<file path="src/rtl/four_disp_pkg.sv">
// Shared constants and helpers for the four-digit display scanner.
// Holds digit count, nibble width, the all-off anode pattern, and onehot_low().
package four_disp_pkg;

  localparam int NUM_DIGITS = 4;
  localparam int NIB_W      = 4;

  localparam logic [NUM_DIGITS-1:0] AN_OFF = 4'b1111;

  function automatic logic [NUM_DIGITS-1:0] onehot_low(
    input logic [1:0] idx
  );
    return ~(NUM_DIGITS'(1) << idx);
  endfunction

endpackage

</file>
<file path="src/rtl/slot_tick_gen.sv">
// Digit-slot prescaler: counts 0..TICK_DIV-1 while en is high.
// Ports: clk, rst (async high), en; tick (terminal count this cycle),
// in_dead / slot_start describe the count that follows the coming edge.
module slot_tick_gen #(
  parameter int TICK_DIV = 50000,
  parameter int DEAD     = 4
) (
  input  logic clk,
  input  logic rst,
  input  logic en,
  output logic tick,
  output logic in_dead,
  output logic slot_start
);

  localparam int CW = (TICK_DIV > 1) ? $clog2(TICK_DIV) : 1;
  localparam logic [CW-1:0] LAST   = CW'(TICK_DIV - 1);
  localparam logic [CW:0]   DEAD_C = (CW + 1)'(DEAD);

  logic [CW-1:0] cnt;
  logic [CW-1:0] cnt_nxt;

  always_comb begin
    cnt_nxt = cnt;
    if (en) begin
      cnt_nxt = (cnt == LAST) ? '0 : cnt + 1'b1;
    end
  end

  assign tick       = en && (cnt == LAST);
  // Look-ahead so the top can register outputs that match the new count.
  assign in_dead    = {1'b0, cnt_nxt} < DEAD_C;
  assign slot_start = (cnt_nxt == '0);

  always_ff @(posedge clk or posedge rst) begin
    if (rst) begin
      cnt <= '0;
    end else begin
      cnt <= cnt_nxt;
    end
  end

endmodule

</file>
<file path="src/rtl/four_digit_scanner.sv">
// Time-multiplexes a 16-bit hex value over four common-anode digits.
// In: clk, rst, value, dp, load, lz_blank. Out: nib, dp_ci, an, digit, frame_start.
module four_digit_scanner
  import four_disp_pkg::*;
#(
  parameter int TICK_DIV = 50000,
  parameter int DEAD     = 4
) (
  input  logic                  clk,
  input  logic                  rst,
  input  logic [15:0]           value,
  input  logic [NUM_DIGITS-1:0] dp,
  input  logic                  load,
  input  logic                  lz_blank,
  output logic [NIB_W-1:0]      nib,
  output logic                  dp_ci,
  output logic [NUM_DIGITS-1:0] an,
  output logic [1:0]            digit,
  output logic                  frame_start
);

  // armed: the edge that releases reset is a warm-up edge; the
  // scan starts on the next cycle with cnt=0, digit=0.
  logic        armed;
  logic        tick;
  logic        in_dead;
  logic        slot_start;
  logic        boundary;
  logic        blank_nxt;
  logic [1:0]  digit_nxt;
  logic [15:0] pv;
  logic [15:0] sv;
  logic [15:0] sv_nxt;
  logic [3:0]  pdp;
  logic [3:0]  sdp;
  logic [3:0]  sdp_nxt;

  slot_tick_gen #(
    .TICK_DIV (TICK_DIV),
    .DEAD     (DEAD)
  ) u_tick (
    .clk        (clk),
    .rst        (rst),
    .en         (armed),
    .tick       (tick),
    .in_dead    (in_dead),
    .slot_start (slot_start)
  );

  assign boundary  = tick && (digit == 2'd3);
  assign digit_nxt = tick ? digit + 2'd1 : digit;
  // Shadow takes the pending value as it was before this edge.
  assign sv_nxt    = boundary ? pv  : sv;
  assign sdp_nxt   = boundary ? pdp : sdp;

  always_comb begin
    blank_nxt = 1'b0;
    unique case (digit_nxt)
      2'd1:    blank_nxt = (sv_nxt[15:4]  == '0);
      2'd2:    blank_nxt = (sv_nxt[15:8]  == '0);
      2'd3:    blank_nxt = (sv_nxt[15:12] == '0);
      default: blank_nxt = 1'b0;
    endcase
    blank_nxt = blank_nxt && lz_blank;
  end

  always_ff @(posedge clk or posedge rst) begin
    if (rst) begin
      armed       <= 1'b0;
      digit       <= '0;
      pv          <= '0;
      pdp         <= '0;
      sv          <= '0;
      sdp         <= '0;
      nib         <= '0;
      dp_ci       <= 1'b0;
      an          <= AN_OFF;
      frame_start <= 1'b0;
    end else begin
      armed <= 1'b1;
      if (load) begin
        pv  <= value;
        pdp <= dp;
      end
      digit       <= digit_nxt;
      sv          <= sv_nxt;
      sdp         <= sdp_nxt;
      nib         <= sv_nxt[NIB_W*digit_nxt +: NIB_W];
      dp_ci       <= sdp_nxt[digit_nxt];
      an          <= (in_dead || blank_nxt) ? AN_OFF
                                            : onehot_low(digit_nxt);
      frame_start <= slot_start && (digit_nxt == 2'd0);
    end
  end

endmodule
</file>
<file path="config.mk">
export PLATFORM = asap7
export DESIGN_NAME = four_digit_scanner
export DESIGN_NICKNAME = d
export VERILOG_FILES = /design/src/rtl/four_disp_pkg.sv /design/src/rtl/slot_tick_gen.sv /design/src/rtl/four_digit_scanner.sv
export SDC_FILE = /design/constraint.sdc
export NUM_CORES = 1
export LEC_CHECK = 0
export BUFFER_PORTS_ARGS = -buffer_cell BUFx2_ASAP7_75t_R
export CORE_MARGIN = 1
export CORE_UTILIZATION = 60
export CORNER = BC
export CTS_BUF_LIST = BUFx4_ASAP7_75t_R BUFx8_ASAP7_75t_R
export CTS_CLUSTER_SIZE = 24
export DETAILED_ROUTE_END_ITERATION = 8
export GPL_TIMING_DRIVEN = 0
export MAX_ROUTING_LAYER = M5
export PLACE_DENSITY = 0.82
export SYNTH_ARGS = -nofsm -noshare
export SYNTH_HDL_FRONTEND = slang
export SYNTH_HIERARCHICAL = 1
export SYNTH_MINIMUM_KEEP_SIZE = 0
export SYNTH_SLANG_ARGS = --single-unit
</file>
<file path="constraint.sdc">
# times in ps, capacitances in fF
create_clock -name clk -period 395 [get_ports clk]
set_clock_uncertainty 15 [all_clocks]
set_input_delay 39.5 -clock clk [delete_from_list [all_inputs] [get_ports clk]]
set_output_delay 39.5 -clock clk [all_outputs]
set_load 0.5 [all_outputs]
</file>
==> results of run 1 <==
## path summary, 6_finish.rpt
path	depth (start not counted)	slack, ps	to	start
max	11	80	sv[15]	u_tick/cnt[6]
min	3	2	pdp[3]	dp[3]
max reg2reg	11	80	sv[15]	u_tick/cnt[6]
min reg2reg	1	23	sdp[3]	sdp[3]
max in group asynchronous	5	281	sv[2]	rst
min in group asynchronous	3	9	pv[9]	rst
## per-layer routing
layer  part of all wire  routed length (um)  vias up
M7                    0                   0        -
M1                    -                   -     1258
M2                 0.42                 351     1771
M4                0.090                  76       19
M6                    0                   0        0
M5                0.019                  16        0
M3                 0.47                 400      184
## cell usage in the layout, fill, tap and decap left out, types with 3 or more instances in the layout
cell,instances
AO21x1,7
DFFASRHQNx1,69
OR3x1,9
XOR2x2,8
AND2x2,26
AND4x1,6
BUFx2,63
INVx1,23
NOR2x1,12
NAND2x1,23
XNOR2x2,5
AO21x2,4
OA21x2,25
OR2x2,6
TIEHIx1,70
AND3x1,5
AOI21x1,22
OR5x1,3
BUFx4,10
BUFx6f,6
AND5x1,4
OAI21x1,6
AO221x1,3
## stage by stage
stage	utilization	worst slack (ps)	cells	total power, uW
2_1_floorplan	-	99.6	380	328
3_3_place_gp	0.713	87.9	481	342
3_5_place_dp	0.720	86.9	483	346
4_1_cts	0.757	82.4	518	518
5_1_grt	0.757	71.9	518	532
6_report	0.757	79.6	518	517
## power groups by stage
stage	sequential (uW)	clock (uW)	combinational (uW)
floorplan	236	0	92.1
global placement	239	0	103
detailed placement	239	0	107
CTS	234	172	112
global route	236	178	118
finish	235	171	112
## logic make-up (layout without fill, tap and decap cells)
group / count (synthesis) / after routing / share of synthesized area
simple gates: 107 / 107 / 0.207
compound gates: 77 / 77 / 0.174
flops: 69 / 69 / 0.514
buf+inv: 42 / 114 / 0.0567
xor+xnor: 14 / 14 / 0.0444
other cells: 2 / 70 / 0.00172
fa+ha+maj: 1 / 1 / 0.00258
## state kept, by name (all words and copies together) (netlist names)
signal / count
an: 4
armed: 1
digit: 2
dp_ci: 1
frame_start: 1
nib: 4
pdp: 4
pv: 16
sdp: 4
sv: 16
u_tick/cnt: 16
## critical path: stages, from the launching register on
cell and delay (ps):
DFFASRHQNx1 40, BUFx3 20, INVx1 13, AND4x1 23, AND5x1 39, AND2x2 31, INVx1 11, OR3x1 24
BUFx6f 16, BUFx6f 19, BUFx2 30, AOI21x1 13
## repair_timing
action	CTS	global route
setup buffers	0	0
hold endpoints to repair	31	0
hold buffers	21	0
endpoints found under the setup margin	0	0
## cell type report
class,instances,area (sq um)
Tie cell,70,3.06
Buffer,15,1.56
Multi-Input combinational cell,199,21.8
Sequential cell,69,26.2
Clock inverter,2,0.117
Clock buffer,12,1.37
Fill cell,409,19.8
Tap cell,66,1.92
Inverter,27,1.33
Timing Repair Buffer,58,4.67
==> results_dict.tcl, run 1 <==
set metrics [dict create \
    vias 3232 \
    core-area_sq_um 81.8 \
    whs_ps 2.34 \
    p_per_area_nw_per_um2 8350 \
    hold_viol 0 \
    numCtsBuffers 9 \
    async_flop_share 1.00 \
    synthTopCellsByArea "DFFASRHQNx1 (51%), AOI21x1 (5.0%), OA21x2 (5.0%)" \
    crit_path_end_kind "flop" \
    gp_congestion 0.623 \
    synthTopCellsByCount "DFFASRHQNx1 (69), AND2x2 (26), OA21x2 (25), INVx1 (23), NAND2x1 (23)" \
    syn2layout_area_growth_pct 21.7 \
    drt-wirelength-per-cell_um 1.63 \
    status "finished clean" \
    dpl.hpwl_um 648 \
    die_h_um 11.2 \
    slew_headroom 0.690 \
    critPathRequiredTime_ps 411 \
    netlist_area_sq_um 50.9 \
    hold_path.class "in2reg" \
    antennaDiodeCount 0 \
    ys_ff_latch 69 \
    finalCritPeriodShare 0.799 \
    grt_pass1_wl_um 1430 \
    grt.total_usage 0.116 \
    worst_slew_pin_slew_ps 99.0 \
    critPathLaunchType "flop" \
    nets 473 \
    initial_core_util 0.622 \
    synth.most_common_cell "DFFASRHQNx1" \
    sequentialPowerShare 0.454 \
    peakVddDrop_v 0.00266 \
    grt_util_m4 0.0291 \
    final_area_sq_um 62.0 \
    antenna_left 0 \
    grt_busiest_layer "M2" \
    power.switching_uw 164 \
    drive_gt1_frac 0.400 \
    clkPwrFrac 0.330 \
    drt-total-wl_um 845 \
    tritoncts "done" \
    ctsResizeCount 0 \
    die_w_um 11.2 \
    die_area_sq_um 126 \
    syn_inst 312 \
    crit_type "reg2reg" \
    synth.yosys.seq_area_share 0.514 \
    p_comb_frac 0.216 \
    synth-warning-count 33 \
    synth_largest_area_cell "DFFASRHQNx1" \
    setup_tns_ps 0 \
    clockBufferDepth 2 \
    viasPerCell 6.24 \
    cts-root-buf "BUFx4" \
    dr.pass1.iters 4 \
    htree_levels 3 \
    avgSynthCellArea_sq_um 0.163 \
    drv_cap 0 \
    worstPathMaxFanout 10 \
    internal-power_uw 353 \
    slew_violations 0 \
    rsz0062_at_grt "no" \
    grt_use_m2 0.224 \
    grt_pass1_vias 3059 \
    clk_latency_ps 46 \
    placed_cell_area_sq_um 58.9 \
    setup_viol 0 \
    period_needed_ps 315 \
    arrival_ps 332 \
    dr.first_iter.drc_count 58 \
    cts_sinks 69 \
    m3_usage 0.164 \
    drc_errors 0 \
    grt_overflow 0 \
    fmax_ghz 3.17 \
    top_level_ports 36 \
    leakage_uw 0.0320 \
    p_sw_frac 0.317 \
    portBuffers 35 \
    synth_cell_type_count 41 \
    rows 33 \
    clk_pin_slew_ps 16 \
    synthFlopType "DFFASRHQNx1" \
    synth_top_area_frac 0.514 \
    grt_max_degree 24 \
]
Power figures use the tool's default switching activity.
==> run 2, diff against run 1 <==
Settings changed: CORE_UTILIZATION 60 to 55, PLACE_DENSITY 0.82 to 0.79.
Clock period 395 ps to 260 ps, I/O delays scaled along.
==> results_dict.tcl, run 2 (synthesized netlist as in run 1, its figures left out) <==
set metrics [dict create \
    final_common_cell "BUFx2" \
    grt_pass1_vias 3456 \
    drive_gt1_frac 0.501 \
    finalCritPeriodShare 1.12 \
    r2r_cells 10 \
    p_sw_frac 0.335 \
    leakage_uw 0.0424 \
    final_cell_mix "BUFx2 (94), TIEHIx1 (70), DFFASRHQNx1 (69)" \
    htree_levels 3 \
    setup_tns_ps -248 \
    cp_common_cell "AO21x2" \
    hold_viol 0 \
    cp_cell_sequence "OR4x2 -> OR5x1 -> BUFx6f -> NOR3x2 -> XNOR2x1 -> AO21x2 -> AND4x2 -> AO21x1 -> OA33x2 -> AO21x2" \
    worst_slew_pin_slew_ps 102 \
    p_comb_frac 0.286 \
    worst_slack_ps -30.2 \
    grt_overflow 0 \
    min_path_cells 4 \
    critical_path.top_delay_family "simple AND/OR/NAND/NOR gates" \
    internal-power_uw 572 \
    slew_headroom 0.682 \
    slew_violations 0 \
    arrival_ps 310 \
    core-area_sq_um 90.3 \
    die_area_sq_um 135 \
    gp_congestion 0.629 \
    clk_pin_slew_ps 18 \
    crit_buf_inv 1 \
    fmax_ghz 3.45 \
    status "complete, but fails checks" \
    initial_core_util 0.564 \
    clk_latency_ps 47 \
    die_h_um 11.6 \
    numCtsBuffers 9 \
    grt.total_usage 0.122 \
    die_w_um 11.6 \
    p_per_area_nw_per_um2 12300 \
    period_needed_ps 290 \
    setup_viol 24 \
    rsz0062_at_grt "yes" \
    power.switching_uw 288 \
    dp.cells 487 \
    cp_num_cells 10 \
    reg.largest.list "pv x16, sv x16, u_tick/cnt x16" \
    placed_cell_area_sq_um 59.6 \
    clockBufferDepth 2 \
    top_level_ports 36 \
    vias 3799 \
    tritoncts "done" \
    final_area_sq_um 70.0 \
    violations "setup timing" \
    antennaDiodeCount 0 \
    critPathLaunchType "flop" \
    crit_type "reg2reg" \
    cts-root-buf "BUFx4" \
    nets 550 \
    dr.pass1.iters 6 \
    rows 35 \
    grt_max_degree 22 \
    critPathRequiredTime_ps 279 \
    drv_cap 0 \
    crit_slowest_cell "DFFASRHQNx1" \
    grt_pass1_wl_um 1650 \
    whs_ps 1.14 \
    worstPathMaxFanout 6 \
    clkPwrFrac 0.317 \
    crit_path_max_incr_delay_ps 45 \
    final_cells 601 \
    peakVddDrop_v 0.00436 \
    drt-wirelength-per-cell_um 1.78 \
    portBuffers 35 \
    drt-total-wl_um 1070 \
    dpl.hpwl_um 674 \
    viasPerCell 6.32 \
    cts_sinks 69 \
    dr.first_iter.drc_count 140 \
    antenna_left 0 \
    sequentialPowerShare 0.397 \
    hold_path.class "in2reg" \
    drc_errors 0 \
    crit_path_end_kind "flop" \
    syn2layout_area_growth_pct 37.6 \
]
-- run 2: power by group through the flow --
stage	Sequential (uW)	Clock, uW	Combinational [uW]
detailed placement	363	0	162
global route	343	284	256
floorplan	358	0	140
finish	341	273	246
CTS	340	272	237
global placement	363	0	157
-- run 2: worst reg2reg max path, stage by stage (launching register included) --
cell and delay (ps):
DFFASRHQNx1 45, OR4x2 38, OR5x1 32, BUFx6f 17, NOR3x2 11, XNOR2x1 19, AO21x2 19, AND4x2 29
AO21x1 15, OA33x2 22, AO21x2 16
-- run 2: layout make-up --
cell class,instances,area [sq um]
Inverter,27,1.37
Clock buffer,11,1.20
Sequential cell,69,26.2
Fill cell,392,20.3
Tie cell,70,3.06
Tap cell,70,2.04
Buffer,15,1.94
Timing Repair Buffer,135,11.6
Clock inverter,5,0.423
Multi-Input combinational cell,199,22.2
-- run 2: what timing repair did --
| action | in CTS | in global routing |
|---|---|---|
| hold buffers | 50 | 4 |
| endpoints found under the setup margin | 22 | 22 |
| setup buffers | 21 | 20 |
| gates cloned | 0 | 3 |
| pin swaps | 8 | 10 |
| gates resized for setup | 3 | 20 |
| endpoints found under the hold margin | 49 | 4 |
-- run 2: metal layers --
| layer | vias to the layer above | track usage | wire (um) |
|---|---|---|---|
| M6 | 0 | - | 0 |
| M1 | 1414 | - | - |
| M7 | - | - | 0 |
| M5 | 0 | 0.0254 | 17 |
| M4 | 21 | 0.0231 | 95 |
| M3 | 248 | 0.194 | 561 |
| M2 | 2116 | 0.213 | 392 |
-- run 2: per-stage QoR --
step                utilization  power [uW]  setup WS [ps]
finish                    0.775         860          -30.2
global route              0.775         883          -33.1
CTS                       0.741         849          -29.9
detailed placement        0.660         525          -41.3
global placement          0.654         520          -39.3
floorplan                     -         498          -28.5
-- run 2: path summary, 6_finish.rpt --
kind	startpoint	end	slack [ps]
min in group asynchronous	rst	armed	7
setup reg to reg	u_tick/cnt[1]	an[1]	-30
setup / recovery	u_tick/cnt[1]	an[1]	-30
hold reg to reg	sv[2]	sv[2]	23
hold / removal	value[7]	pv[7]	1
max in group asynchronous	rst	an[0]	129
==> run 3, diff against run 2 <==
Settings changed: CORE_UTILIZATION 55 to 45, PLACE_DENSITY 0.79 to 0.67.
==> results_dict.tcl, run 3 (synthesized netlist as in run 1, its figures left out) <==
set metrics [dict create \
    status "complete, but fails checks" \
    violations "setup timing" \
    viasPerCell 5.95 \
    cts_sinks 69 \
    internal-power_uw 560 \
    die_area_sq_um 160 \
    grt_pass1_vias 3376 \
    arrival_ps 306 \
    syn2layout_area_growth_pct 37.1 \
    drive_gt1_frac 0.500 \
    hold_viol 0 \
    sequentialPowerShare 0.408 \
    vias 3632 \
    slew_violations 0 \
    final_common_cell "BUFx2" \
    p_total_uw 836 \
    p_per_area_nw_per_um2 12000 \
    p_comb_frac 0.301 \
    fin_util 0.626 \
    critPathLaunchType "flop" \
    grt_max_degree 20 \
    grt_pass1_wl_um 1590 \
    leakage_uw 0.0413 \
    drt-wirelength-per-cell_um 1.62 \
    portBuffers 35 \
    fillers 569 \
    power.switching_uw 276 \
    period_needed_ps 289 \
    dpl.hpwl_um 678 \
    fmax_ghz 3.46 \
    clk_latency_ps 46 \
    clockBufferDepth 2 \
    initial_core_util 0.457 \
    drv_cap 0 \
    final_cell_mix "BUFx2 (102), TIEHIx1 (70), DFFASRHQNx1 (69)" \
    numCtsBuffers 9 \
    die_h_um 12.6 \
    nets 553 \
    finalCritPeriodShare 1.11 \
    core-area_sq_um 111 \
    setup_viol 23 \
    p_sw_frac 0.330 \
    reg.largest.list "pv x16, sv x16, u_tick/cnt x16" \
    grt_overflow 0 \
    drc_errors 0 \
    clk_pin_slew_ps 18 \
    peakVddDrop_v 0.00573 \
    crit_path_end_kind "flop" \
    worst_slew_pin_slew_ps 138 \
    dr.first_iter.drc_count 96 \
    rows 39 \
    gp_congestion 0.625 \
    worst_slack_ps -29.2 \
    antenna_left 0 \
    crit_type "reg2reg" \
    worstPathMaxFanout 5 \
    slew_headroom 0.568 \
    rsz0062_at_grt "yes" \
    tritoncts "done" \
    dr.pass1.iters 3 \
    die_w_um 12.6 \
    htree_levels 3 \
    cts-root-buf "BUFx4" \
    antennaDiodeCount 0 \
    top_level_ports 36 \
    clkPwrFrac 0.291 \
    grt.total_usage 0.0997 \
    critPathRequiredTime_ps 277 \
    drt-total-wl_um 988 \
    hold_path.class "in2async" \
]
run 3: timing repair:
action | in CTS | in global routing
setup endpoints to repair | 25 | 22
gates cloned | 0 | 2
gates resized for setup | 1 | 13
pin swaps | 8 | 12
hold buffers | 57 | 5
setup buffers | 22 | 16
endpoints found under the hold margin | 48 | 5
run 3: cell type report:
class | instances | area, sq um | area share
tap | 78 | 2.27 | 0.0326
timing repair buffer | 139 | 11.6 | 0.167
clock inverter | 4 | 0.321 | 0.00460
buffer | 14 | 1.79 | 0.0257
multi-input combinational | 199 | 22.1 | 0.317
inverter | 27 | 1.36 | 0.0194
clock buffer | 10 | 1.02 | 0.0146
tie | 70 | 3.06 | 0.0439
sequential | 69 | 26.2 | 0.375
run 3: worst paths after layout:
path                                from  endpoint  slack [ps]  cells past startpoint
max in group asynchronous            rst     sv[9]         145                      4
max                        u_tick/cnt[3]     an[0]         -29                     10
min reg2reg                        sv[1]     sv[1]          23                      1
min                                  rst    sdp[0]           8                      3
min in group clk                lz_blank     an[1]           8                      4
max reg2reg                u_tick/cnt[3]     an[0]         -29                     10
run 3: layer usage:
metal  global-route usage  vias up  wire, um
M1                      -     1417         -
M7                      -        -         0
M2                  0.182     2026       399
M3                  0.149      163       497
M6                      -        0         0
M5                 0.0273        0        26
M4                 0.0170       26        64
run 3: critical path, cell delays in order (launching register included):
cell and delay, ps:
DFFASRHQNx1 44, OR4x2 39, BUFx3 17, OR5x1 31, XNOR2x2 23, AOI22x1 13, NOR3x2 12, AND4x2 29
AO21x1 13, OA33x2 21, AO21x2 15
run 3: power by group through the flow:
stage               Clock [uW]  Sequential, uW  Combinational (uW)
floorplan                    0             358                 140
global placement             0             363                 157
detailed placement           0             364                 162
CTS                        246             341                 234
global route               259             342                 264
finish                     243             341                 252
run 3: metrics by stage:
step	setup slack [ps]	cells	hold slack, ps	TNS, ps	instance area (sq um)
after global placement	-40.6	493	22.3	-449	59.3
after global routing	-35.5	610	6.84	-351	69.8
after CTS	-32.1	588	0.0444	-173	67.3
after detailed placement	-41.8	495	23.1	-444	59.8
final	-29.2	610	7.80	-234	69.8
after floorplan	-28.5	380	15.4	-132	54.5
